### src/rtl/serial_pattern_tx.sv
`default_nettype none
// ============================================================================
// Module   : serial_pattern_tx
// Purpose  : Serial bit-pattern transmitter. On a start request it latches a
//            parallel pattern and shifts it out MSB-first, one bit per clock,
//            repeating the frame max(repeat_cnt,1) times with GAP idle cycles
//            between frames. All outputs are registered.
// Ports    : clock      - rising-edge clock
//            reset      - synchronous, active-high reset
//            start      - job request, sampled only in IDLE
//            pattern    - frame contents, bit WIDTH-1 sent first
//            repeat_cnt - frames to send (0 treated as 1)
//            out        - serial bit
//            valid      - out carries a frame bit this cycle
//            busy       - transmission in progress (SHIFT or GAP)
//            done       - one-cycle pulse after the final bit
// Options  : SERIAL_PATTERN_TX_PARITY_EN - when defined, append one even-parity
//            bit (XOR of the latched pattern) after bit 0 of every frame.
// Revision : 1.0 - initial release
// ============================================================================
module serial_pattern_tx #(
  parameter int WIDTH = 4,
  parameter int CNT_W = 4,
  parameter int GAP   = 0
) (
  input  logic             clock,
  input  logic             reset,
  input  logic             start,
  input  logic [WIDTH-1:0] pattern,
  input  logic [CNT_W-1:0] repeat_cnt,
  output logic             out,
  output logic             valid,
  output logic             busy,
  output logic             done
);

  localparam int IDX_W = (WIDTH > 1) ? $clog2(WIDTH) : 1;
  localparam logic [IDX_W-1:0] c_idx_msb  = IDX_W'(WIDTH - 1);
  // Gap counter is loaded with GAP-1 so the GAP state lasts exactly GAP cycles.
  localparam logic [3:0]       c_gap_last = (GAP > 0) ? 4'(GAP - 1) : 4'd0;
  localparam logic [CNT_W-1:0] c_one      = CNT_W'(1);

  typedef enum logic [1:0] {
    S_IDLE  = 2'd0,
    S_SHIFT = 2'd1,
    S_GAP   = 2'd2,
    S_DONE  = 2'd3
  } state_t;

  state_t           state_q, state_d;
  logic [WIDTH-1:0] pat_q, pat_d;
  logic [IDX_W-1:0] idx_q, idx_d;
  logic [CNT_W-1:0] frames_q, frames_d;
  logic [3:0]       gap_q, gap_d;
  logic             out_q, out_d;
  logic             valid_q, valid_d;
  logic             busy_q, busy_d;
  logic             done_q, done_d;
  logic             frame_end_w;
  logic [IDX_W-1:0] idx_dec_w;

`ifdef SERIAL_PATTERN_TX_PARITY_EN
  logic             par_q, par_d;
  // The frame ends after the parity cycle, not after bit 0.
  assign frame_end_w = par_q;
`else
  assign frame_end_w = (idx_q == '0);
`endif

  assign idx_dec_w = idx_q - 1'b1;

  always_comb begin
    state_d  = state_q;
    pat_d    = pat_q;
    idx_d    = idx_q;
    frames_d = frames_q;
    gap_d    = gap_q;
    out_d    = 1'b0;
    valid_d  = 1'b0;
    busy_d   = 1'b0;
    done_d   = 1'b0;
`ifdef SERIAL_PATTERN_TX_PARITY_EN
    par_d    = par_q;
`endif

    case (state_q)
      S_IDLE: begin
        if (start) begin
          // Outputs are registered, so the first bit is driven from the
          // incoming pattern to appear right after the accepting edge.
          pat_d    = pattern;
          frames_d = (repeat_cnt == '0) ? c_one : repeat_cnt;
          idx_d    = c_idx_msb;
          state_d  = S_SHIFT;
          out_d    = pattern[WIDTH-1];
          valid_d  = 1'b1;
          busy_d   = 1'b1;
        end
      end

      S_SHIFT: begin
        if (frame_end_w) begin
`ifdef SERIAL_PATTERN_TX_PARITY_EN
          par_d = 1'b0;
`endif
          if (frames_q > c_one) begin
            frames_d = frames_q - c_one;
            busy_d   = 1'b1;
            if (GAP > 0) begin
              gap_d   = c_gap_last;
              state_d = S_GAP;
            end else begin
              idx_d   = c_idx_msb;
              out_d   = pat_q[WIDTH-1];
              valid_d = 1'b1;
            end
          end else begin
            state_d = S_DONE;
            done_d  = 1'b1;
          end
`ifdef SERIAL_PATTERN_TX_PARITY_EN
        end else if (idx_q == '0) begin
          par_d   = 1'b1;
          out_d   = ^pat_q;
          valid_d = 1'b1;
          busy_d  = 1'b1;
`endif
        end else begin
          idx_d   = idx_dec_w;
          out_d   = pat_q[idx_dec_w];
          valid_d = 1'b1;
          busy_d  = 1'b1;
        end
      end

      S_GAP: begin
        busy_d = 1'b1;
        if (gap_q == 4'd0) begin
          state_d = S_SHIFT;
          idx_d   = c_idx_msb;
          out_d   = pat_q[WIDTH-1];
          valid_d = 1'b1;
        end else begin
          gap_d = gap_q - 4'd1;
        end
      end

      S_DONE: begin
        state_d = S_IDLE;
      end

      default: begin
        state_d = S_IDLE;
      end
    endcase
  end

  always_ff @(posedge clock) begin
    if (reset) begin
      state_q  <= S_IDLE;
      pat_q    <= '0;
      idx_q    <= '0;
      frames_q <= '0;
      gap_q    <= 4'd0;
      out_q    <= 1'b0;
      valid_q  <= 1'b0;
      busy_q   <= 1'b0;
      done_q   <= 1'b0;
`ifdef SERIAL_PATTERN_TX_PARITY_EN
      par_q    <= 1'b0;
`endif
    end else begin
      state_q  <= state_d;
      pat_q    <= pat_d;
      idx_q    <= idx_d;
      frames_q <= frames_d;
      gap_q    <= gap_d;
      out_q    <= out_d;
      valid_q  <= valid_d;
      busy_q   <= busy_d;
      done_q   <= done_d;
`ifdef SERIAL_PATTERN_TX_PARITY_EN
      par_q    <= par_d;
`endif
    end
  end

  assign out   = out_q;
  assign valid = valid_q;
  assign busy  = busy_q;
  assign done  = done_q;

endmodule
`default_nettype wire

### config.mk
export PLATFORM = ihp-sg13g2
export DESIGN_NAME = serial_pattern_tx
export DESIGN_NICKNAME = d
export VERILOG_FILES = /design/src/rtl/serial_pattern_tx.sv
export SDC_FILE = /design/constraint.sdc
export NUM_CORES = 1
export LEC_CHECK = 0
export ABC_AREA = 1
export BUFFER_PORTS_ARGS = -buffer_cell sg13g2_buf_2
export CAP_MARGIN = 5
export CORE_MARGIN = 22
export CORE_UTILIZATION = 45
export CTS_BUF_LIST = sg13g2_buf_2
export DETAILED_ROUTE_END_ITERATION = 7
export GPL_ROUTABILITY_DRIVEN = 0
export PLACE_DENSITY = 0.74
export SYNTH_ARGS = -nofsm -noshare
export SYNTH_HDL_FRONTEND = slang
export SYNTH_SLANG_ARGS = --single-unit
export TNS_END_PERCENT = 10
### constraint.sdc
create_clock -name clock -period 1.4 [get_ports clock]
set_input_delay 0.14 -clock clock [delete_from_list [all_inputs] [get_ports clock]]
set_output_delay 0.14 -clock clock [all_outputs]
set_load 0.03 [all_outputs]
== Yosys cells after proc, flatten, opt, wreduce, memory -nomap -nowiden ==
Cells that the tools add are included.
Storage, ports and cells
  flip-flop bits (word level): 20
  output and inout port bits: 4
  logic and storage cells: 67
Cells by class
  reduce and logical (&&, ||, !) cells: 12
  equality and inequality tests: 9
  bitwise operators: 3
  $lt $le $gt $ge: 2
  muxes and demuxes: 29
  add/subtract/negate cells: 3
Operators with widths (number)
  two-way mux 2 bit: 8
  two-way mux 4 bit: 4
  AND reduction 4 bit: 3
  two-way mux 1 bit: 10
  inequality test 2 bit, second input constant: 5
  one-hot mux 1 bit (3 select lines): 3
  zero test 4 bit: 2
  one-hot mux 2 bit (4 select lines): 1
  one-hot mux 4 bit (2 select lines): 1
  subtractor 4 x 1 -> 4 bit, second input constant: 2
  one-hot mux 2 bit (3 select lines): 1
  == test 2 bit, second input constant: 2
  > comparator 4 x 1 -> 1 bit, second input constant: 1
  zero test 2 bit: 2
  AND reduction 2 bit: 2
  < comparator 2 x 3 -> 1 bit, second input constant: 1
  inequality test 3 bit, second input constant: 1
  inverter 1 bit: 3
  nonzero test 3 bit: 1
  OR reduction 3 bit: 1
  binary-select mux 1 bit (select 2 bit): 1
  == test 2 x 1 -> 1 bit, second input constant: 1
  nonzero test 2 bit: 1
  subtractor 2 x 1 -> 2 bit, second input constant: 1

== Longest topological paths before layout ==
  word-level depth: 5
  gate-level depth with buffers: 8
  mapped depth without buffers: 8

== Least setup slack after synthesis ==
OpenSTA, ideal clock, no wires.
  path type: register -> register
  from: register state_q[1]
  to: register frames_q[1]
  library setup time: 0.119 ns
  cell stages (with the launch flop): 9
  setup slack: 0.550 ns
  period minus slack after synthesis: 0.850 ns
  data arrival time: 0.732 ns
  cells stage by stage: dfrbpq_1 > inv_4 > nand2_2 > nor2_2 > nor2_2 > nand3_1 > nand2b_1 > nand2_2 > nor2b_2
Between the ends
  longest elaborated chain between the ends: 3
RTL lines
  start: declaration: RTL line 50  | state_t state_q, state_d;
  start signal: assignment: RTL line 173  | state_q <= state_d;
  == test 2 x 1 -> 1 bit or zero test 2 bit (tied branches): RTL line 86  | case (state_q)
  inequality test 2 bit (no source line) or nonzero test 2 bit (tied branches)
  AND reduction 4 bit (no source line)
  end signal: assignment: RTL line 176  | frames_q <= frames_d;
  end: declaration: RTL line 53  | logic [CNT_W-1:0] frames_q, frames_d;
Several ways; a longest one is shown, not always the timed one.
A chain may end at the register's enable or synchronous reset.

== Worst setup path in the final report ==
  from: register state_q[0]
  to: register idx_q[1]
Between the ends
  longest elaborated chain between the ends: 3
RTL lines
  == test 2 x 1 -> 1 bit, or another cell as far along: RTL line 86
  inequality test 3 bit (no source line), or another cell as far along
  AND reduction 4 bit (no source line)
  end signal: assignment: RTL line 175  | idx_q <= idx_d;
  end: declaration: RTL line 52  | logic [IDX_W-1:0] idx_q, idx_d;
Several ways; a longest one is shown, not always the timed one.

==> results.yml <==
timing:
  tightestPinTransition_ns: 0.199
  post-route-period-util: 0.781
  setup_viol: 0
  final.min_clock_period_ns: 1.09
  slew_violations: 0
  tns_ns: 0
  finClkSkew_ns: 0.00624
  rsz0062_at_grt: "false"
  relSlewSlack: 0.921
  final_hold_viol_count: 0
  drv_fanout: 0
  fmax_mhz: 915
critical_path:
  end_kind: "flip-flop"
  setup.worst_path.class: "reg2reg"
  worstPathRequired_ns: 1.44
  start_kind: "flip-flop"
  critical_path_arrival_ns: 1.14
  critPathMaxFanout: 7
cts:
  postCtsResizedCells: 0
  cts_setup_buffers: 0
  clock_latency_ns: 0.19
  clock_path_buffers: 2
  cts_tree: "done"
  numClockSinks: 20
  hold_buffers: 0
  cts-root-buf: "buf_2"
  cts_buffers: 5
  h-tree-depth: 2
  clk_pin_slew_worst_paths_ns: 0.06
routing:
  finalWirelength_um: 3220
  wl_per_cell_um: 17.9
  first_pass_iters: 4
  vias_per_cell: 5.23
  first_iter_violations: 48
  vias: 942
  ant_nets: 0
  drc: 0
layout:
  syn2layout_area_growth_pct: 15.4
  postLayoutCoreUtil: 0.542
  layout.nets: 193
  multiInputGateArea_um2: 902
  final_layout_size_suffix_gt1_frac: 0.172
  nFillCells: 265
  postLayoutCellArea_mm2: 0.00231
  regArea_um2: 980
  antenna_cells: 0
yosys:
  synthCells: 142
  yosysWarnings: 1
  synth-seq-area-share: 0.490
  ys_seq_elements: 20
  ys_types: 21
  synth.avg_cell_area_um2: 14.1
  netlist_area_mm2: 0.00200
power:
  p_leak_nw: 126
  p_total_mw: 1.33
  peakVddDrop_mv: 5.51
  cellPowerDensity_mw_per_mm2: 574
die:
  io_pins: 15
  die_w_um: 111
  die_area_mm2: 0.0122
  rows: 17
  tap_cells: 0
  die_height_um: 111
  initial_core_util: 0.470
  coreArea_mm2: 0.00426
placement:
  place_hpwl_um: 2680
  place_area_mm2: 0.00226
  port_buffers: 14
grt:
  antenna_found_initial: 0
  grt_overflow: 0
  grtUsageTotal: 0.0395
  grt_pass1_wl_um: 5390
  grt_pass1_vias: 934
  grt_max_degree: 9
flow_run:
  drv_cap: 0
hold_path:
  hold_path_class: "in2reg"
status:
  status: "completed"
==> metrics by stage <==
| step | setup WS [ns] | hold slack (ns) | instances |
|---|---|---|---|
| 4_1_cts | 0.292 | 0.103 | 180 |
| 6_report | 0.307 | 0.110 | 180 |
| 5_1_grt | 0.182 | 0.0974 | 180 |
| 2_1_floorplan | 0.550 | 0.193 | 161 |
| 3_3_place_gp | 0.383 | 0.279 | 175 |
| 3_5_place_dp | 0.322 | 0.283 | 175 |
==> power by group <==
part	switching, mW	internal, mW	total, mW
logic	0.156	0.100	0.256
registers	0.0343	0.850	0.884
clock network	0.113	0.0710	0.185
==> synth_stat cells <==
master / count / area, µm²
nand2_1: 32 / 232
dfrbpq_1: 20 / 980
a21oi_1: 15 / 136
inv_1: 14 / 76.2
nand3_1: 10 / 90.7
nor2_1: 8 / 58.1
nor3_1: 8 / 72.6
nor2b_1: 7 / 63.5
o21ai_1: 7 / 63.5
nor2_2: 5 / 54.4
nand2b_1: 3 / 27.2
nand2_2: 2 / 21.8
nor2b_2: 2 / 25.4
xnor2_1: 2 / 29.0
buf_1: 1 / 7.26
buf_2: 1 / 9.07
inv_2: 1 / 7.26
inv_4: 1 / 10.9
nand4_1: 1 / 10.9
nor3_2: 1 / 16.3
tiehi: 1 / 7.26
==> cells in the final DEF (no fill, tap or decap) <==
| master | count |
|---|---|
| a21oi_1 | 15 |
| buf_1 | 2 |
| buf_2 | 19 |
| dfrbpq_1 | 20 |
| inv_1 | 14 |
| inv_2 | 1 |
| inv_4 | 1 |
| nand2_1 | 32 |
| nand2_2 | 2 |
| nand2b_1 | 3 |
| nand3_1 | 10 |
| nand4_1 | 1 |
| nor2_1 | 8 |
| nor2_2 | 5 |
| nor2b_1 | 7 |
| nor2b_2 | 2 |
| nor3_1 | 8 |
| nor3_2 | 1 |
| o21ai_1 | 7 |
| tiehi | 20 |
| xnor2_1 | 2 |
==> registers in the layout, indices dropped and copies added, names as in the netlist <==
| register | flops |
|---|---|
| pat_q | 4 |
| out | 1 |
| busy | 1 |
| frames_q | 4 |
| gap_q | 4 |
| state_q | 2 |
| valid | 1 |
| done | 1 |
| idx_q | 2 |
==> critical path: stages, from the launching register on <==
cell,delay (ns)
dfrbpq_1,0.30
inv_2,0.07
nor2_2,0.10
buf_1,0.17
nand2_1,0.09
nand2_1,0.08
nor3_1,0.05
nor3_1,0.10
==> area by class of cell <==
cell class | instances | share of cell area
inverter | 16 | 0.0409
multi-input combinational | 103 | 0.391
tie | 20 | 0.0629
clock buffer | 5 | 0.0197
timing repair buffer | 16 | 0.0613
sequential | 20 | 0.425
==> kinds of logic (layout without fill, tap and decap cells) <==
group | count (synthesis) | after routing | synth area share
buf+inv | 18 | 37 | 0.0554
compound gates | 22 | 22 | 0.0998
other cells | 1 | 20 | 0.00363
simple gates | 79 | 79 | 0.337
flops | 20 | 20 | 0.490
xor+xnor | 2 | 2 | 0.0145
==> per-layer routing <==
metal,routed length (µm),GRT usage
Metal2,1810,0.104
Metal3,1330,0.0593
Metal4,81,0
Metal5,1,0
==> path summary, 6_finish.rpt <==
kind,end,startpoint,slack (ns),cells after the start
worst min register to register,gap_q[3]$_SDFFE_PP0P_,gap_q[3]$_SDFFE_PP0P_,0.29,2
worst max register to register,idx_q[1]$_SDFFE_PP0P_,state_q[0]$_SDFFE_PP0P_,0.31,7
worst max-delay path,idx_q[1]$_SDFFE_PP0P_,state_q[0]$_SDFFE_PP0P_,0.31,7
worst min-delay path,pat_q[1]$_SDFFE_PP0P_,pattern[1],0.11,3
No activity file was read; power rests on OpenSTA's default activity.
